**config.mk**
```make
export PLATFORM = ihp-sg13g2
export DESIGN_NAME = alu_op_sequencer
export DESIGN_NICKNAME = d
export VERILOG_FILES = /design/src/rtl/alu_op_sequencer.sv
export SDC_FILE = /design/constraint.sdc
export NUM_CORES = 1
export LEC_CHECK = 0
export BUFFER_PORTS_ARGS = -buffer_cell sg13g2_buf_2
export CAP_MARGIN = 20
export CELL_PAD_IN_SITES_DETAIL_PLACEMENT = 1
export CELL_PAD_IN_SITES_GLOBAL_PLACEMENT = 2
export CORE_ASPECT_RATIO = 0.5
export CORE_MARGIN = 20
export CORE_UTILIZATION = 34
export CTS_CLUSTER_DIAMETER = 80
export DETAILED_ROUTE_END_ITERATION = 6
export PLACE_DENSITY = 0.84
export SYNTH_ARGS = -nofsm -noshare
export SYNTH_HDL_FRONTEND = slang
export SYNTH_SLANG_ARGS = --single-unit
```
**constraint.sdc**
```tcl
create_clock -name clock -period 1.5 [get_ports clock]
set_input_delay 0.075 -clock clock [delete_from_list [all_inputs] [get_ports clock]]
set_output_delay 0.075 -clock clock [all_outputs]
set_load 0.01 [all_outputs]
```
**src/rtl/alu_op_sequencer.sv**
```systemverilog
// alu_op_sequencer: hardwired T0..T6 control-step sequencer for R-type ALU
// instructions on a single-bus datapath. Fetch stalls on mem_ready, MUL/DIV
// take an extra HI writeback step. All outputs come straight from flops.
// Optional build macro: ALU_SEQ_R0_ZERO_EN (R0 becomes read-only).
module alu_op_sequencer #(
    parameter int unsigned          DATA_W     = 32,
    parameter int unsigned          REG_ADDR_W = 4,
    parameter int unsigned          OPCODE_W   = 5,
    parameter logic [OPCODE_W-1:0]  MUL_OP     = 5'b01111,
    parameter logic [OPCODE_W-1:0]  DIV_OP     = 5'b10000
) (
    input  logic                         clock,
    input  logic                         clear,
    input  logic                         start,
    input  logic                         mem_ready,
    input  logic [DATA_W-1:0]            bus_in,
    output logic                         PCout,
    output logic                         MARin,
    output logic                         incPC,
    output logic                         Zin,
    output logic                         ZLowOut,
    output logic                         ZHighOut,
    output logic                         PCin,
    output logic                         read,
    output logic                         MDRin,
    output logic                         MDRout,
    output logic                         IRin,
    output logic                         Yin,
    output logic                         HIin,
    output logic                         LOin,
    output logic [(2**REG_ADDR_W)-1:0]   reg_in,
    output logic [(2**REG_ADDR_W)-1:0]   reg_out,
    output logic [OPCODE_W-1:0]          alu_op,
    output logic                         busy,
    output logic                         done
);

    localparam int unsigned NUM_REGS = 2**REG_ADDR_W;
    // Only opcode + three register fields are kept; the low bus bits are don't-care
    localparam int unsigned IR_W     = OPCODE_W + 3*REG_ADDR_W;

    typedef enum logic [2:0] {
        S_IDLE = 3'd0,
        S_T0   = 3'd1,
        S_T1   = 3'd2,
        S_T2   = 3'd3,
        S_T3   = 3'd4,
        S_T4   = 3'd5,
        S_T5   = 3'd6,
        S_T6   = 3'd7
    } state_t;

    typedef struct packed {
        logic                pc_out;
        logic                mar_in;
        logic                inc_pc;
        logic                z_in;
        logic                z_low_out;
        logic                z_high_out;
        logic                pc_in;
        logic                rd;
        logic                mdr_in;
        logic                mdr_out;
        logic                ir_in;
        logic                y_in;
        logic                hi_in;
        logic                lo_in;
        logic [NUM_REGS-1:0] r_in;
        logic [NUM_REGS-1:0] r_out;
        logic [OPCODE_W-1:0] op;
        logic                bsy;
        logic                dne;
    } ctl_t;

    state_t            state;
    state_t            nxt_state;
    logic [IR_W-1:0]   ir;
    logic [IR_W-1:0]   nxt_ir;
    ctl_t              ctl_q;
    logic              is_muldiv_c;
    logic              unused_bus_low;

    assign unused_bus_low = ^bus_in[DATA_W-IR_W-1:0];

    // Output decode for one (state, instruction) pair; registered by the caller
    function automatic ctl_t decode(input state_t s, input logic [IR_W-1:0] instr);
        ctl_t                  c;
        logic [OPCODE_W-1:0]   opc;
        logic [REG_ADDR_W-1:0] ra;
        logic [REG_ADDR_W-1:0] rb;
        logic [REG_ADDR_W-1:0] rc;
        logic [NUM_REGS-1:0]   one;
        c   = '0;
        opc = instr[IR_W-1 -: OPCODE_W];
        ra  = instr[3*REG_ADDR_W-1 -: REG_ADDR_W];
        rb  = instr[2*REG_ADDR_W-1 -: REG_ADDR_W];
        rc  = instr[REG_ADDR_W-1:0];
        one = NUM_REGS'(1);
        c.bsy = (s != S_IDLE);
        case (s)
            S_T0: begin
                c.pc_out = 1'b1;
                c.mar_in = 1'b1;
                c.inc_pc = 1'b1;
                c.z_in   = 1'b1;
            end
            S_T1: begin
                c.z_low_out = 1'b1;
                c.pc_in     = 1'b1;
                c.rd        = 1'b1;
                c.mdr_in    = 1'b1;
            end
            S_T2: begin
                c.mdr_out = 1'b1;
                c.ir_in   = 1'b1;
            end
            S_T3: begin
                c.r_out = one << rb;
                c.y_in  = 1'b1;
            end
            S_T4: begin
                c.r_out = one << rc;
                c.z_in  = 1'b1;
                c.op    = opc;
            end
            S_T5: begin
                c.z_low_out = 1'b1;
                if (opc == MUL_OP || opc == DIV_OP) begin
                    c.lo_in = 1'b1;
                end else begin
                    c.r_in = one << ra;
`ifdef ALU_SEQ_R0_ZERO_EN
                    c.r_in[0] = 1'b0;
`endif
                    c.dne  = 1'b1;
                end
            end
            S_T6: begin
                c.z_high_out = 1'b1;
                c.hi_in      = 1'b1;
                c.dne        = 1'b1;
            end
            default: c = '0;
        endcase
        return c;
    endfunction

    assign is_muldiv_c = (ir[IR_W-1 -: OPCODE_W] == MUL_OP) ||
                         (ir[IR_W-1 -: OPCODE_W] == DIV_OP);

    // Next-state and instruction-latch logic; instruction is zeroed whenever IDLE
    always_comb begin
        nxt_state = state;
        nxt_ir    = ir;
        case (state)
            S_IDLE: if (start) nxt_state = S_T0;
            S_T0:   nxt_state = S_T1;
            S_T1:   if (mem_ready) nxt_state = S_T2;
            S_T2: begin
                nxt_state = S_T3;
                nxt_ir    = bus_in[DATA_W-1 -: IR_W];
            end
            S_T3:   nxt_state = S_T4;
            S_T4:   nxt_state = S_T5;
            S_T5:   nxt_state = is_muldiv_c ? S_T6 : S_IDLE;
            S_T6:   nxt_state = S_IDLE;
            default: nxt_state = S_IDLE;
        endcase
        if (nxt_state == S_IDLE) begin
            nxt_ir = '0;
        end
    end

    // State, instruction and output registers; clear drops everything to IDLE at once
    always_ff @(posedge clock or negedge clear) begin
        if (!clear) begin
            state <= S_IDLE;
            ir    <= '0;
            ctl_q <= '0;
        end else begin
            state <= nxt_state;
            ir    <= nxt_ir;
            ctl_q <= decode(nxt_state, nxt_ir);
        end
    end

    assign PCout    = ctl_q.pc_out;
    assign MARin    = ctl_q.mar_in;
    assign incPC    = ctl_q.inc_pc;
    assign Zin      = ctl_q.z_in;
    assign ZLowOut  = ctl_q.z_low_out;
    assign ZHighOut = ctl_q.z_high_out;
    assign PCin     = ctl_q.pc_in;
    assign read     = ctl_q.rd;
    assign MDRin    = ctl_q.mdr_in;
    assign MDRout   = ctl_q.mdr_out;
    assign IRin     = ctl_q.ir_in;
    assign Yin      = ctl_q.y_in;
    assign HIin     = ctl_q.hi_in;
    assign LOin     = ctl_q.lo_in;
    assign reg_in   = ctl_q.r_in;
    assign reg_out  = ctl_q.r_out;
    assign alu_op   = ctl_q.op;
    assign busy     = ctl_q.bsy;
    assign done     = ctl_q.dne;

endmodule

```
**ihp-sg13g2_excerpts/config.mk**
```make
# Some lines of ihp-sg13g2/config.mk
# A value set with ?= is a default, which the design's own settings replace.
export DONT_USE_CELLS += \
sg13g2_lgcp_1 \
sg13g2_sighold \
sg13g2_slgcp_1 \
sg13g2_dfrbp_2
export MIN_ROUTING_LAYER    ?= Metal2
export MAX_ROUTING_LAYER    ?= Metal5
```
**ihp-sg13g2_excerpts/tech.lef**
```lef
# Some lines of ihp-sg13g2/lef/sg13g2_tech.lef
LAYER Metal2
  TYPE ROUTING ;
  DIRECTION VERTICAL ;
  PITCH 0.48 ;
  WIDTH 0.20 ;
END Metal2
LAYER Metal3
  TYPE ROUTING ;
  DIRECTION HORIZONTAL ;
  PITCH 0.42 ;
  WIDTH 0.20 ;
END Metal3
LAYER Metal4
  TYPE ROUTING ;
  DIRECTION VERTICAL ;
  PITCH 0.48 ;
  WIDTH 0.20 ;
END Metal4
LAYER Metal5
  TYPE ROUTING ;
  DIRECTION HORIZONTAL ;
  PITCH 0.42 ;
  WIDTH 0.20 ;
END Metal5
# Some lines of ihp-sg13g2/lef/sg13g2_stdcell.lef
SITE CoreSite
  CLASS CORE ;
  SIZE 0.48 BY 3.78 ;
END CoreSite
```
**ihp-sg13g2_excerpts/setRC.tcl**
```tcl
# Some lines of ihp-sg13g2/setRC.tcl
# Resistance in kohm and capacitance in pF, per um of wire. Final timing uses extracted values instead.
set_layer_rc -layer Metal2 -resistance 2.53519E-03 -capacitance 1.69121E-04
set_layer_rc -layer Metal3 -resistance 1.54329E-03 -capacitance 1.82832E-04
set_layer_rc -layer Metal4 -resistance 6.31424E-04 -capacitance 1.66454E-04
set_layer_rc -layer Metal5 -resistance 6.84051E-04 -capacitance 8.57431E-05
set_wire_rc -signal -resistance 2.07259E-03 -capacitance 1.73072E-04
set_wire_rc -clock -resistance 2.48603E-03 -capacitance 1.44812E-04
```
**ihp-sg13g2_excerpts/cells.lib**
```liberty
/* Excerpt of the cell library that the flow read, with its values unchanged. Cells: for some kinds
   of gate, the type with the most instances after synthesis of the first run. It also covers part
   of the worst setup path after synthesis of the first run. Delay tables are given for some arcs of
   that path, cut to the rows and columns near its slews and loads. Where several tables fit an
   arc's edges, the slowest sets its delay; tables that set no delay on this path are left out. The
   other tables are samples, cut to their first index points. Other cells, attributes and tables are
   omitted. */
/* ihp-sg13g2/lib/sg13g2_stdcell_typ_1p20V_25C.lib */
library (sg13g2_stdcell_typ_1p20V_25C) {
  delay_model : table_lookup;
  capacitive_load_unit (1,pf);
  leakage_power_unit : "1pW";
  time_unit : "1ns";
  voltage_unit : "1V";
  input_threshold_pct_fall : 50;
  input_threshold_pct_rise : 50;
  nom_temperature : 25;
  nom_voltage : 1.2;
  output_threshold_pct_fall : 50;
  output_threshold_pct_rise : 50;
  slew_lower_threshold_pct_fall : 20;
  slew_lower_threshold_pct_rise : 20;
  slew_upper_threshold_pct_fall : 80;
  slew_upper_threshold_pct_rise : 80;
  operating_conditions (sg13g2_stdcell_typ_1p20V_25C) {
    process : 1;
    temperature : 25;
    voltage : 1.2;
  }
  power_lut_template (POWER_7x7ds1) {
    variable_1 : input_transition_time;
    variable_2 : total_output_net_capacitance;
  }
  lu_table_template (TIMING_DELAY_7x7ds1) {
    variable_1 : input_net_transition;
    variable_2 : total_output_net_capacitance;
  }
  power_lut_template (passive_POWER_7x1ds1) {
    variable_1 : input_transition_time;
  }
  cell (sg13g2_a221oi_1) {
    area : 14.5152;
    pin (Y) {
      direction : "output";
      function : "!((A1*A2)+(B1*B2)+C1)";
      max_capacitance : 0.3;
      timing () {
        related_pin : "A2";
        timing_sense : negative_unate;
        timing_type : combinational;
        when : "(A1 * B1 * !B2 * !C1)";
        cell_rise (TIMING_DELAY_7x7ds1) {
          index_1 ("0.0186, 0.0966");
          index_2 ("0.001, 0.0234");
          values ( \
            "0.118621, 0.318279", \
            "0.148888, 0.349803" \
          );
        }
      }
    }
    pin (A1) {
      direction : "input";
      capacitance : 0.00296655;
      rise_capacitance : 0.00294125;
      fall_capacitance : 0.00299185;
    }
    pin (A2) {
      direction : "input";
      capacitance : 0.00300247;
      rise_capacitance : 0.00305076;
      fall_capacitance : 0.00295419;
    }
    pin (B1) {
      direction : "input";
      capacitance : 0.00292453;
      rise_capacitance : 0.00291621;
      fall_capacitance : 0.00293285;
    }
    pin (B2) {
      direction : "input";
      capacitance : 0.00302059;
      rise_capacitance : 0.00308525;
      fall_capacitance : 0.00295594;
    }
    pin (C1) {
      direction : "input";
      capacitance : 0.0028559;
      rise_capacitance : 0.00293337;
      fall_capacitance : 0.00277843;
    }
  }
  cell (sg13g2_and2_1) {
    area : 9.072;
    pin (X) {
      direction : "output";
      function : "(A*B)";
      max_capacitance : 0.3;
      timing () {
        related_pin : "B";
        timing_sense : positive_unate;
        timing_type : combinational;
        cell_fall (TIMING_DELAY_7x7ds1) {
          index_1 ("0.0186, 0.0966");
          index_2 ("0.001, 0.0234, 0.039");
          values ( \
            "0.0614448, 0.117965, 0.153018", \
            "0.0973659, 0.155017, 0.190214" \
          );
        }
      }
    }
    pin (A) {
      direction : "input";
      capacitance : 0.00254256;
      rise_capacitance : 0.00254437;
      fall_capacitance : 0.00254074;
    }
    pin (B) {
      direction : "input";
      capacitance : 0.00253612;
      rise_capacitance : 0.0025895;
      fall_capacitance : 0.00248274;
    }
  }
  cell (sg13g2_buf_2) {
    area : 9.072;
    pin (X) {
      direction : "output";
      function : "A";
      max_capacitance : 0.6;
      timing () {
        related_pin : "A";
        timing_sense : positive_unate;
        timing_type : combinational;
        cell_fall (TIMING_DELAY_7x7ds1) {
          index_1 ("0.0186, 0.0966");
          index_2 ("0.001, 0.0468");
          values ( \
            "0.0610477, 0.122568", \
            "0.0973287, 0.160149" \
          );
        }
      }
    }
    pin (A) {
      direction : "input";
      capacitance : 0.00261926;
      rise_capacitance : 0.002663;
      fall_capacitance : 0.00257552;
    }
  }
  cell (sg13g2_dfrbpq_1) {
    area : 48.9888;
    cell_leakage_power : 510.516;
    pin (Q) {
      direction : "output";
      function : "IQ";
      max_capacitance : 0.3;
      timing () {
        related_pin : "CLK";
        timing_sense : non_unate;
        timing_type : rising_edge;
        cell_rise (TIMING_DELAY_7x7ds1) {
          index_1 ("0.0186, 0.0966");
          index_2 ("0.001, 0.0234, 0.039");
          values ( \
            "0.156312, 0.221556, 0.264872", \
            "0.193883, 0.259702, 0.303134" \
          );
        }
      }
    }
    pin (CLK) {
      direction : "input";
      capacitance : 0.00276968;
      rise_capacitance : 0.00296935;
      fall_capacitance : 0.00253673;
      internal_power () {
        rise_power (passive_POWER_7x1ds1) {
          index_1 ("0.0186, 0.0966, 0.174");
          values ( \
            "0.0110468, 0.0106605, 0.0106869" \
          );
        }
      }
    }
    pin (D) {
      direction : "input";
      capacitance : 0.00141962;
      rise_capacitance : 0.00140953;
      fall_capacitance : 0.00142972;
    }
    pin (RESET_B) {
      direction : "input";
      capacitance : 0.00508666;
      rise_capacitance : 0.00509659;
      fall_capacitance : 0.00507838;
    }
    ff (IQ,IQN) {
      clear : "RESET_B'";
      clocked_on : "CLK";
      next_state : "D";
    }
  }
  cell (sg13g2_nand2_1) {
    area : 7.2576;
    cell_leakage_power : 81.2456;
    pin (Y) {
      direction : "output";
      function : "!(A*B)";
      max_capacitance : 0.3;
      internal_power () {
        related_pin : "B";
        rise_power (POWER_7x7ds1) {
          index_1 ("0.0186, 0.0966");
          index_2 ("0.001, 0.0234");
          values ( \
            "0.00191815, 0.00206323", \
            "0.00176814, 0.00192937" \
          );
        }
      }
    }
    pin (A) {
      direction : "input";
      capacitance : 0.00288593;
      rise_capacitance : 0.00292764;
      fall_capacitance : 0.00284422;
    }
    pin (B) {
      direction : "input";
      capacitance : 0.00297812;
      rise_capacitance : 0.00309603;
      fall_capacitance : 0.0028602;
    }
  }
  cell (sg13g2_nand3_1) {
    area : 9.072;
    pin (Y) {
      direction : "output";
      function : "!(A*B*C)";
      max_capacitance : 0.3;
      timing () {
        related_pin : "C";
        timing_sense : negative_unate;
        timing_type : combinational;
        cell_fall (TIMING_DELAY_7x7ds1) {
          index_1 ("0.174, 0.3294, 0.6408");
          index_2 ("0.001, 0.0234, 0.039");
          values ( \
            "0.099889, 0.250183, 0.344842", \
            "0.123249, 0.295429, 0.395541", \
            "0.153729, 0.37037, 0.482429" \
          );
        }
      }
    }
    pin (A) {
      direction : "input";
      capacitance : 0.00287977;
      rise_capacitance : 0.00291574;
      fall_capacitance : 0.0028438;
    }
    pin (B) {
      direction : "input";
      capacitance : 0.00300949;
      rise_capacitance : 0.00311491;
      fall_capacitance : 0.00290407;
    }
    pin (C) {
      direction : "input";
      capacitance : 0.00297917;
      rise_capacitance : 0.00310025;
      fall_capacitance : 0.00285809;
    }
  }
  cell (sg13g2_nor2_1) {
    area : 7.2576;
    cell_leakage_power : 82.9235;
    pin (Y) {
      direction : "output";
      function : "!(A+B)";
      max_capacitance : 0.3;
    }
    pin (A) {
      direction : "input";
      capacitance : 0.00304068;
      rise_capacitance : 0.00301218;
      fall_capacitance : 0.00306918;
    }
    pin (B) {
      direction : "input";
      capacitance : 0.00291906;
      rise_capacitance : 0.00299277;
      fall_capacitance : 0.00284534;
    }
  }
  cell (sg13g2_nor2_2) {
    area : 10.8864;
    pin (Y) {
      direction : "output";
      function : "!(A+B)";
      max_capacitance : 0.3;
      timing () {
        related_pin : "A";
        timing_sense : negative_unate;
        timing_type : combinational;
        cell_fall (TIMING_DELAY_7x7ds1) {
          index_1 ("0.0186, 0.0966");
          index_2 ("0.001, 0.0234, 0.039");
          values ( \
            "0.0236448, 0.0508169, 0.0683908", \
            "0.0488899, 0.091966, 0.11369" \
          );
        }
      }
    }
    pin (A) {
      direction : "input";
      capacitance : 0.00580332;
      rise_capacitance : 0.0057576;
      fall_capacitance : 0.00584904;
    }
    pin (B) {
      direction : "input";
      capacitance : 0.00560432;
      rise_capacitance : 0.00575112;
      fall_capacitance : 0.00545751;
    }
  }
  cell (sg13g2_nor3_1) {
    area : 9.072;
    pin (Y) {
      direction : "output";
      function : "!(A+B+C)";
      max_capacitance : 0.3;
      timing () {
        related_pin : "A";
        timing_sense : negative_unate;
        timing_type : combinational;
        cell_rise (TIMING_DELAY_7x7ds1) {
          index_1 ("0.0186, 0.0966, 0.174");
          index_2 ("0.001, 0.0234");
          values ( \
            "0.0767666, 0.275602", \
            "0.10234, 0.302984", \
            "0.117871, 0.324683" \
          );
        }
      }
    }
    pin (A) {
      direction : "input";
      capacitance : 0.00301098;
      rise_capacitance : 0.00297013;
      fall_capacitance : 0.00305182;
    }
    pin (B) {
      direction : "input";
      capacitance : 0.00302226;
      rise_capacitance : 0.00301265;
      fall_capacitance : 0.00303188;
    }
    pin (C) {
      direction : "input";
      capacitance : 0.00289876;
      rise_capacitance : 0.00297618;
      fall_capacitance : 0.00282134;
    }
  }
}
```
Yosys cells after proc, flatten, opt, wreduce, memory -nomap -nowiden:

Cells that the tools add are included.

* equal/unequal tests: 18
* shift operators: 3
* multiplexer cells: 21
* reductions and logical operators: 8

Operators by type and width (number)
* 17-bit two-way mux: 3
* 1-bit by 4-bit left shift with 16-bit output, first input constant: 3
* 16-bit case mux with 2 select lines: 1
* 3-bit equality test, second input constant: 8
* 3-bit case mux with 8 select lines: 1
* 16-bit two-way mux: 1
* 3-bit two-way mux: 5
* 3-bit by 2-bit equality test with 1-bit output, second input constant: 4
* 5-bit by 4-bit equality test with 1-bit output, second input constant: 2
* 5-bit equality test, second input constant: 2
* 1-bit two-way mux: 7
* 7-bit OR reduction: 1
* 3-bit by 1-bit equality test with 1-bit output, second input constant: 2
* 3-bit zero test: 2
* 5-bit two-way mux: 1
* 2-bit OR reduction: 2
* 3-bit nonzero test: 1
* 1-bit logical OR: 2
* 2-bit two-way mux: 1
* 1-bit case mux with 2 select lines: 1

* flip-flop bits (word level): 72
* output and inout port bits: 53

Longest topological paths before layout:

Gate-level depths: netlist of the first run.

* word-level depth: 10
* gate-level depth with buffers: 7

Least setup slack after synthesis of the first run:

Ideal clock, no wire load.

* path type: reg-to-reg
* start point: register state[1]
* end point: register ctl_q (netlist bit reg_out[12])
* library setup time: 0.132 ns
* arrival time: 0.996 ns
* slack: 0.372 ns
* stages on the path, launching flop included: 7
* buffers on the path: 1
* clock period less this slack: 1.128 ns
* path through: dfrbpq_1 > nor2_2 > and2_1 > buf_2 > a221oi_1 > nand3_1 > nor3_1

* cells in the longest elaborated chain, start to end: 6
* elaborated cells on any way between the ends: 19

RTL lines
* from (decl): RTL line 75 `state_t state;`
* from (signal assigned): RTL line 181 `state <= nxt_state;`
* 3-bit equality test, or another cell as far along: RTL line 155 `case (state)`
* 3-bit case mux with 8 select lines: RTL line 155
* 3-bit zero test: RTL line 169 `if (nxt_state == S_IDLE) begin`
* 17-bit two-way mux: RTL line 169
* 1-bit by 4-bit left shift with 16-bit output (on tied branches): RTL line 122, 118
* 16-bit case mux with 2 select lines *: RTL line 100 `case (s)`
* to (signal assigned): RTL line 183 `ctl_q <= decode(nxt_state, nxt_ir);`
* to (decl): RTL line 79 `ctl_t ctl_q;`

Mark *: on every way between the ends. The rest lies on a longest branch, timed or not.

Worst setup path in the final report of the first run:

* start point: register state[1]
* end point: register ctl_q (netlist bit reg_out[3])

The elaborated chain is that of the path after synthesis.

Use of the excerpt's cells after synthesis of the first run:

Cells by type
* dfrbpq_1: number 66, area of all instances 3233.3 um^2
* nand2_1: number 43, area of all instances 312.1 um^2
* nor2_1: number 36, area of all instances 261.3 um^2
* nor3_1: number 14, area of all instances 127.0 um^2
* and2_1: number 9, area of all instances 81.6 um^2
* nand3_1: number 6, area of all instances 54.4 um^2
* buf_2: number 3, area of all instances 27.2 um^2
* a221oi_1: number 2, area of all instances 29.0 um^2
* nor2_2: number 1, area of all instances 10.9 um^2
* other types (20): number 110, area of all instances 1161.1 um^2
* total: number 290, area of all instances 5297.9 um^2

Worst setup path after synthesis of the first run, arc by arc:

Ideal clock, no wire load.

* path type: reg-to-reg
* launch clock arrival: 0.0000 ns

Arc by arc
* dfrbpq_1: timing arc CLK->Q, edge in and out rise->rise, input transition 0.0000 ns, fanout 6, load capacitance 0.0211 pF, arc delay 0.2057 ns, output arrival 0.2057 ns
* nor2_2: timing arc A->Y, edge in and out rise->fall, input transition 0.0942 ns, fanout 6, load capacitance 0.0160 pF, arc delay 0.0765 ns, output arrival 0.2822 ns
* and2_1: timing arc B->X, edge in and out fall->fall, input transition 0.0503 ns, fanout 1, load capacitance 0.0026 pF, arc delay 0.0801 ns, output arrival 0.3623 ns
* buf_2: timing arc A->X, edge in and out fall->fall, input transition 0.0208 ns, fanout 10, load capacitance 0.0291 pF, arc delay 0.0999 ns, output arrival 0.4622 ns
* a221oi_1: timing arc A2->Y, edge in and out fall->rise, input transition 0.0564 ns, fanout 3, load capacitance 0.0091 pF, arc delay 0.2056 ns, output arrival 0.6677 ns
* nand3_1: timing arc C->Y, edge in and out rise->fall, input transition 0.1836 ns, fanout 6, load capacitance 0.0167 pF, arc delay 0.2076 ns, output arrival 0.8753 ns
* nor3_1: timing arc A->Y, edge in and out fall->rise, input transition 0.1693 ns, fanout 1, load capacitance 0.0014 pF, arc delay 0.1207 ns, output arrival 0.9960 ns

* arrival time: 0.9960 ns
* required time: 1.3676 ns
* slack: 0.3716 ns

==> results of run 1 <==
stage by stage:
step	cells	cell area, sq um	utilization (%)	power [mW]
3_5_place_dp	378	6040	41.2	4.56
5_1_grt	428	7150	48.8	7.14
2_1_floorplan	290	5300	-	4.05
3_3_place_gp	378	6040	41.2	4.49
4_1_cts	425	7120	48.6	6.87
6_report	428	7150	48.8	6.83
power groups by stage:
stage	logic (mW)	registers, mW	clock network [mW]
floorplan	0.982	3.07	0
global placement	1.40	3.09	0
detailed placement	1.45	3.10	0
CTS	1.49	3.09	2.30
global route	1.66	3.12	2.37
finish	1.49	3.08	2.26
cell usage in the layout, fill, tap and decap left out, drive strengths merged:
cell type,count
a21o,3
a21oi,16
a221oi,2
a22oi,3
and2,9
and3,5
buf,125
dfrbpq,66
dlygate4sd3,16
inv,25
mux2,7
mux4,2
nand2,44
nand2b,11
nand3,6
nand3b,3
nand4,2
nor2,37
nor2b,13
nor3,14
nor4,6
o21ai,9
or2,3
or3,1
area by class of cell:
class                           count  share of cell area, %
Timing Repair Buffer              124                   16.6
Clock buffer                       17                   10.5
Clock inverter                     14                   1.07
Inverter                           11                  0.837
Sequential cell                    66                   45.2
Multi-Input combinational cell    196                   25.8
kinds of logic after synthesis:
family	after synthesis	share of synthesized area, %
multiplexers	9	3.84
buffers and inverters	28	4.14
AO/OA/AOI/OAI	33	6.16
flip-flops	66	61.0
AND/OR/NAND/NOR	154	24.8
state kept, by name, indices dropped and copies added (netlist names):
register / cells
reg_in: 16
IRin: 1
LOin: 1
alu_op: 5
Zin: 1
MDRin: 1
reg_out: 16
ZLowOut: 1
state: 3
busy: 1
incPC: 1
ir: 16
Yin: 1
HIin: 1
done: 1
worst max-delay path: cells and delay by family (launching register included):
family                 cells  cell delay (ns)
AOI/OAI and AO/OA          1             0.23
buffers and inverters      1             0.15
DFF                        1             0.25
muxes                      1             0.18
and+or+nand+nor            2             0.39
Yosys cell counts, types with 2 or more instances:
library cell	instances	area [sq um]
and3_1	5	63.5
or2_1	3	27.2
buf_2	3	27.2
buf_1	11	79.8
and2_1	9	81.6
nand3b_1	3	38.1
nand2_1	43	312
nand4_1	2	21.8
nand2b_1	11	99.8
mux4_1	2	76.2
a21o_1	3	38.1
inv_1	11	59.9
nor2_1	36	261
nor3_1	14	127
mux2_1	7	127
nor2b_1	13	118
a22oi_1	3	32.5
a21oi_1	16	145
nand3_1	6	54.4
nor4_1	5	54.4
a221oi_1	2	29.0
dfrbpq_1	66	3230
buf_4	2	29.0
o21ai_1	9	81.6
timing repair:
item / 4_1_cts / 5_1_grt
setup endpoints to repair: 0 / 15
hold buffers: 16 / 0
setup buffers: 0 / 3
hold endpoints to repair: 19 / 0
path summary, 6_finish.rpt:
check	endpoint	slack, ns
min in group asynchronous	reg_in[9]	0.35
max reg2reg	reg_out[3]	0.18
min reg2reg	alu_op[0]	0.31
max in group asynchronous	reg_out[15]	0.63
max	reg_out[3]	0.18
min	ir[9]	0.02
layer usage:
metal	global-route usage (%)	wire length, um
Metal4	0	61
Metal5	0	0
Metal3	9.73	5400
Metal2	13.9	6100
==> flow_metrics.py, run 1 <==
metrics = {
    "critical_path": {
        "critPathArrivalTime_ns": 1.49,
        "r2r_cells": 5,
        "cp-start-kind": "flop",
        "crit_start": "state[1]",
        "crit_path_max_fanout": 7,
        "max_stage_delay_ns": 0.28,
        "crit_chain": "buf_1 -> mux2_1 -> a221oi_1 -> nand3_1 -> nor2_1",
        "slowest_stage": "nand3_1",
        "r2r_start": "state[1]",
        "end_kind": "flop",
        "critical_path_class": "flop to flop",
        "required_ns": 1.66,
    },
    "floorplanning": {
        "dieArea_sq_um": 27800,
        "start_util_pct": 36.2,
        "io-pin-count": 89,
        "rows": 22,
        "n_tap_cell": 0,
        "die_w_um": 217,
        "core_area_sq_um": 14600,
        "chipHeight_um": 128,
    },
    "status": {
        "violations": "fanout limit",
        "outcome": "complete, but fails checks",
    },
    "synth": {
        "synthFlopType": "dfrbpq_1",
        "synth_area_sq_um": 5300,
        "syn_nets": 326,
        "synth.yosys.seq_area_share_pct": 61.0,
        "yosysUniqueCellTypes": 29,
        "synth.avg_cell_area_sq_um": 18.3,
        "yosys_register_bits": 66,
        "syn_inst": 290,
        "yosysWarnings": 1,
    },
    "global_routing": {
        "grt_pass1_vias": 2682,
        "grt_pass1_wl_um": 18000,
        "grt.overflow.total": 0,
        "antenna_found_initial": 0,
        "grt_max_degree": 17,
        "track_usage_pct": 5.76,
    },
    "timing": {
        "setup-violations-final": 0,
        "min_period_over_period_pct": 88.3,
        "rsz0062_at_grt": "false",
        "slew_violations": 0,
        "relSlewSlack_pct": 86.9,
        "fin_hold_ws_ns": 0.0232,
        "fin_tns_setup_ns": 0,
        "max_freq_mhz": 755,
        "finalWorstSetupSlack_ns": 0.176,
        "fin_crit_ns": 1.32,
        "clock_skew_ns": 0.00532,
        "drv_fanout": 1,
        "tightest_slew_ns": 0.328,
        "hold_violations": 0,
    },
    "pwr": {
        "sw_frac_of_total_pct": 24.6,
        "peakVddDrop_uv": 11600,
        "p_per_area_nw_per_um2": 955,
        "leakage_nw": 482,
        "power.switching_mw": 1.68,
        "pwr-share-clk_pct": 33.1,
        "power_frac_seq_pct": 45.1,
        "p_int_mw": 5.15,
        "pwr-share-comb_pct": 21.8,
    },
    "clock_tree": {
        "cts_resized": 0,
        "clock-sinks": 66,
        "cts_tree": "built",
        "cts_max_level": 4,
        "clockBufferDepth": 2,
        "root_buffer": "buf_8",
        "clk_pin_slew_worst_paths_ns": 0.03,
        "insertion_delay_ns": 0.29,
        "cts_buffers": 17,
    },
    "min_path": {
        "hp-start": "bus_in[24]",
        "min_path_cells": 3,
        "min_path_type": "primary input to flop",
    },
    "layout": {
        "syn_to_final_growth_pct": 35.0,
        "nFillCells": 960,
        "ff_latch_area_sq_um": 3230,
        "diodes": 0,
        "layout-drive-gt1-share_pct": 22.4,
        "multi_input_area_sq_um": 1850,
        "num-nets-final": 452,
    },
    "detailed_routing": {
        "route.detailed.wl_per_inst_um": 27.0,
        "vias": 2382,
        "drc": 0,
        "routed_wl_um": 11600,
        "drtIter0Drc": 110,
        "post_drt_via_cell_ratio": 5.57,
        "ant_nets": 0,
        "dr.pass1.iters": 4,
    },
    "place": {
        "dp_worst_setup_slack_ns": 0.106,
        "place_congestion": 0.549,
        "portBuffers": 73,
        "hpwl_um": 9060,
    },
    "job": {
        "cap_violations": 0,
    },
}
Note: power is estimated with default switching activity, not from simulation.
==> inputs of run 2 (changes only) <==
--- a/config.mk
+++ b/config.mk
@@ -15,6 +15,7 @@
 export CTS_CLUSTER_DIAMETER = 80
 export DETAILED_ROUTE_END_ITERATION = 6
 export PLACE_DENSITY = 0.84
+export RECOVER_POWER = 25
 export SYNTH_ARGS = -nofsm -noshare
 export SYNTH_HDL_FRONTEND = slang
 export SYNTH_SLANG_ARGS = --single-unit
==> run 2 against run 1 <==
Effect of this change:
- routed wire length is 0.22% lower
- global-route usage stayed put
- the flow still finishes with violations (fanout limit)
- via count stayed put
- highest routed layer is now Metal5
- core utilization is 0.38 points lower
- die area stayed put
- combinational power hardly changed
- clock-buffer cell count stayed put
- largest cell class unchanged
- sequential cell count stayed put
==> flow_metrics.py, run 2 (synthesized netlist as in run 1, its figures left out) <==
metrics = {
    "status": {
        "outcome": "complete, but fails checks",
        "violations": "fanout limit",
    },
    "global_routing": {
        "grt_pass1_wl_um": 18000,
        "antenna_found_initial": 0,
        "grt.overflow.total": 0,
        "track_usage_pct": 5.76,
        "grt_pass1_vias": 2682,
        "grt_max_degree": 17,
    },
    "floorplanning": {
        "dieArea_sq_um": 27800,
        "core_area_sq_um": 14600,
        "chipHeight_um": 128,
        "die_w_um": 217,
        "start_util_pct": 36.2,
        "io-pin-count": 89,
        "rows": 22,
        "n_tap_cell": 0,
    },
    "place": {
        "place_congestion": 0.549,
        "portBuffers": 73,
        "hpwl_um": 9060,
    },
    "critical_path": {
        "crit_start": "state[1]",
        "end_kind": "flop",
        "critical_path_class": "flop to flop",
        "required_ns": 1.66,
        "cp-start-kind": "flop",
        "critPathArrivalTime_ns": 1.49,
        "r2r_slack_ns": 0.18,
        "slowest_stage": "nand3_1",
        "r2r_start": "state[1]",
        "r2r_cells": 5,
        "max_stage_delay_ns": 0.28,
        "r2r-end": "reg_out[3]",
        "crit_chain": "buf_1 -> mux2_1 -> a221oi_1 -> nand3_1 -> nor2_1",
        "crit_path_max_fanout": 7,
    },
    "layout": {
        "final_common_cell": "dfrbpq_1",
        "nFillCells": 971,
        "final_cell_mix": "dfrbpq_1, buf_1, buf_2",
        "num-nets-final": 452,
        "layout-drive-gt1-share_pct": 15.2,
        "diodes": 0,
        "syn_to_final_growth_pct": 33.9,
    },
    "timing": {
        "drv_fanout": 1,
        "clock_skew_ns": 0.00612,
        "fin_tns_setup_ns": 0,
        "tightest_slew_ns": 0.332,
        "slew_violations": 0,
        "max_freq_mhz": 756,
        "setup-violations-final": 0,
        "hold_violations": 0,
        "relSlewSlack_pct": 86.8,
        "min_period_over_period_pct": 88.2,
        "rsz0062_at_grt": "false",
        "fin_crit_ns": 1.32,
    },
    "clock_tree": {
        "insertion_delay_ns": 0.29,
        "cts_resized": 0,
        "root_buffer": "buf_8",
        "cts_buffers": 17,
        "clock-sinks": 66,
        "cts_tree": "built",
        "cts_max_level": 4,
        "clk_pin_slew_worst_paths_ns": 0.03,
        "clockBufferDepth": 2,
    },
    "detailed_routing": {
        "ant_nets": 0,
        "post_drt_via_cell_ratio": 5.57,
        "vias": 2382,
        "dr.pass1.iters": 4,
        "routed_wl_um": 11500,
        "drtIter0Drc": 91,
        "drc": 0,
        "route.detailed.wl_per_inst_um": 26.9,
    },
    "min_path": {
        "min_path_type": "primary input to flop",
        "hp-start": "bus_in[24]",
        "min_to": "ir[9]",
        "min_path_cells": 3,
    },
    "job": {
        "cap_violations": 0,
    },
    "pwr": {
        "peakVddDrop_uv": 11600,
        "leakage_nw": 482,
        "power.total_mw": 6.81,
        "p_per_area_nw_per_um2": 960,
    },
}
[run 2: per-stage QoR]
step | hold WS, ns | area [sq um] | setup WS (ns) | utilization [%] | instances
after floorplan | 0.171 | 5300 | 0.372 | - | 290
after global placement | 0.249 | 6040 | 0.153 | 41.2 | 378
after detailed placement | 0.250 | 6040 | 0.106 | 41.2 | 378
after CTS | 0.00638 | 7120 | 0.0844 | 48.6 | 425
after global routing | 0.0170 | 7100 | 0.0485 | 48.4 | 428
final | 0.0237 | 7100 | 0.176 | 48.4 | 428
[run 2: cell type report]
| type | instances | area (sq um) | share of cell area, % |
|---|---|---|---|
| Clock buffer | 17 | 749 | 10.6 |
| Clock inverter | 14 | 76.2 | 1.07 |
| Inverter | 11 | 59.9 | 0.844 |
| Multi-Input combinational cell | 196 | 1850 | 26.0 |
| Sequential cell | 66 | 3230 | 45.6 |
| Timing Repair Buffer | 124 | 1130 | 16.0 |
[run 2: per-layer routing]
metal   wire [um]  global-route usage (%)  vias to the layer above
Metal5         24                       0                        -
Metal4         45                       0                        2
Metal3       5360                    9.73                       12
Metal2       6100                    13.9                     1086
Metal1          -                       -                     1282
[run 2: worst max path at each step]
stage / end / depth (start not counted)
5_1_grt: ir[4] / 7
6_report: reg_out[3] / 5
3_3_place_gp: reg_in[14] / 7
4_1_cts: reg_out[4] / 5
2_1_floorplan: reg_out[12] / 6
3_5_place_dp: reg_out[4] / 5
[run 2: what timing repair did]
item | 4_1_cts | 5_1_grt
setup buffers | 0 | 3
hold buffers | 16 | 0
hold endpoints to repair | 19 | 0
endpoints found under the setup margin | 0 | 15
[run 2: power by group]
part	internal, mW	total [mW]	switching [mW]
Clock	1.62	2.26	0.636
Combinational	0.620	1.48	0.855
Sequential	2.90	3.08	0.185
[run 2: worst max-delay path: cells and delay by family, from the launching register on]
family	cells	cell delay, ns
AO/OA/AOI/OAI	1	0.23
buffers and inverters	1	0.15
flip-flops	1	0.25
multiplexers	1	0.18
AND/OR/NAND/NOR	2	0.39
==> inputs of run 3 (changes only) <==
==> constraint.sdc (replaced) <==
create_clock -name clock -period 1.5 [get_ports clock]
set_input_delay 0.225 -clock clock [delete_from_list [all_inputs] [get_ports clock]]
set_output_delay 0.225 -clock clock [all_outputs]
set_load 0.01 [all_outputs]
==> run 3 against run 2 <==
Effect of this change:
- the flow still finishes with violations (fanout limit)
- clock-buffer cell count unchanged
- via count down 1.3%
- total power up 0.15%
- clock power about the same
- core utilization down 1.5 points
- sequential cell count unchanged
- combinational power about the same
- critical path type unchanged
- largest power group unchanged
- highest routed layer is now Metal4
==> flow_metrics.py, run 3 (synthesized netlist as in run 1, its figures left out) <==
metrics = {
    "timing": {
        "fin_crit_ns": 1.38,
        "min_period_over_period_pct": 91.7,
        "clock_skew_ns": 0.00575,
        "rsz0062_at_grt": "false",
        "relSlewSlack_pct": 87.4,
        "tightest_slew_ns": 0.316,
        "setup-violations-final": 0,
        "max_freq_mhz": 727,
        "hold_violations": 0,
        "finalWorstSetupSlack_ns": 0.124,
        "fin_hold_ws_ns": 0.110,
        "slew_violations": 0,
        "fin_tns_setup_ns": 0,
        "drv_fanout": 1,
    },
    "layout": {
        "num-nets-final": 433,
        "ff_latch_area_sq_um": 3230,
        "nFillCells": 972,
        "layout-drive-gt1-share_pct": 23.2,
        "stdcell_area_sq_um": 6880,
        "diodes": 0,
        "syn_to_final_growth_pct": 29.8,
        "final_common_cell": "buf_2",
        "multi_input_area_sq_um": 1850,
        "final_cell_mix": "buf_2, dfrbpq_1, nand2_1",
    },
    "detailed_routing": {
        "vias": 2352,
        "dr_wl_metal4_um": 70,
        "drc": 0,
        "post_drt_via_cell_ratio": 5.75,
        "routed_wl_um": 11600,
        "route.detailed.wl_per_inst_um": 28.4,
        "route.metal3.wl_um": 5370,
        "wl_metal2_um": 6180,
        "ant_nets": 0,
        "dr.pass1.iters": 4,
        "drtIter0Drc": 87,
    },
    "critical_path": {
        "critPathArrivalTime_ns": 1.53,
        "r2r_cells": 6,
        "end_kind": "flop",
        "setup.worst_path.end": "reg_out[12]",
        "r2r-end": "reg_out[12]",
        "crit_start": "state[1]",
        "r2r_start": "state[1]",
        "crit_chain": "buf_1 -> mux2_1 -> a221oi_1 -> nand3_1 -> buf_4 -> nor3_1",
        "critical_path_class": "flop to flop",
        "required_ns": 1.65,
        "max_stage_delay_ns": 0.26,
        "r2r_slack_ns": 0.12,
        "slowest_stage": "dfrbpq_1",
        "cp-start-kind": "flop",
        "crit_path_max_fanout": 7,
    },
    "clock_tree": {
        "clk_pin_slew_worst_paths_ns": 0.03,
        "insertion_delay_ns": 0.29,
        "cts_tree": "built",
        "cts_buffers": 17,
        "cts_max_level": 4,
        "hold_buffers": 0,
        "clockBufferDepth": 2,
        "clock-sinks": 66,
        "root_buffer": "buf_8",
    },
    "global_routing": {
        "grt_pass1_vias": 2598,
        "grt_max_degree": 17,
        "grt.overflow.total": 0,
        "grt_pass1_wl_um": 17700,
        "antenna_found_initial": 0,
        "track_usage_pct": 5.76,
    },
    "min_path": {
        "min_path_type": "primary input to flop",
    },
    "status": {
        "violations": "fanout limit",
        "outcome": "complete, but fails checks",
    },
    "pwr": {
        "peakVddDrop_uv": 6320,
        "leakage_nw": 494,
        "p_per_area_nw_per_um2": 992,
    },
    "floorplanning": {
        "core_area_sq_um": 14600,
        "chipHeight_um": 128,
        "start_util_pct": 36.2,
        "dieArea_sq_um": 27800,
        "n_tap_cell": 0,
        "io-pin-count": 89,
        "die_w_um": 217,
        "rows": 22,
    },
    "place": {
        "portBuffers": 73,
        "hpwl_um": 9130,
        "place_congestion": 0.546,
        "dp_worst_setup_slack_ns": 0.0562,
        "placed_cell_area_sq_um": 6030,
    },
    "job": {
        "cap_violations": 0,
    },
}
-- run 3: through the flow --
stage,util (%),instances,power (mW)
global placement,41.1,375,4.48
CTS,46.8,406,6.86
detailed placement,41.1,375,4.55
finish,47.0,409,6.82
floorplan,-,290,4.05
global route,47.0,409,7.14
-- run 3: timing repair --
action / CTS / global route
setup endpoints to repair: 0 / 10
setup buffers: 0 / 3
resized for setup: 0 / 0
-- run 3: layout make-up --
cell class                      instances  share of cell area (%)
Sequential cell                        66                    47.0
Multi-Input combinational cell        196                    26.8
Timing Repair Buffer                  105                    13.3
Clock buffer                           17                    10.9
Clock inverter                         14                    1.11
Inverter                               11                   0.870
-- run 3: how the worst min path moves through the flow --
stage,cells after the start,start,end
final,2,start,incPC
after global routing,3,bus_in[18],ir[3]
after CTS,2,start,incPC
after detailed placement,1,ir[16],alu_op[4]
after global placement,1,ir[16],alu_op[4]
after floorplan,1,ir[12],alu_op[0]
-- run 3: where the power goes --
group,switching (mW),internal [mW]
Sequential,0.186,2.90
Combinational,0.850,0.619
Clock,0.651,1.62
-- run 3: critical path: cells and delay by family, from the launching register on --
kind                   cells  cell delay (ns)
AO/OA/AOI/OAI              1             0.24
buffers and inverters      2             0.29
flip-flops                 1             0.26
multiplexers               1             0.19
AND/OR/NAND/NOR            2             0.26
-- run 3: layer usage --
layer | GRT usage (%) | part of all wire [%]
Metal4 | 0 | 0.60
Metal3 | 9.44 | 46
Metal2 | 14.3 | 53
Metal5 | 0 | 0
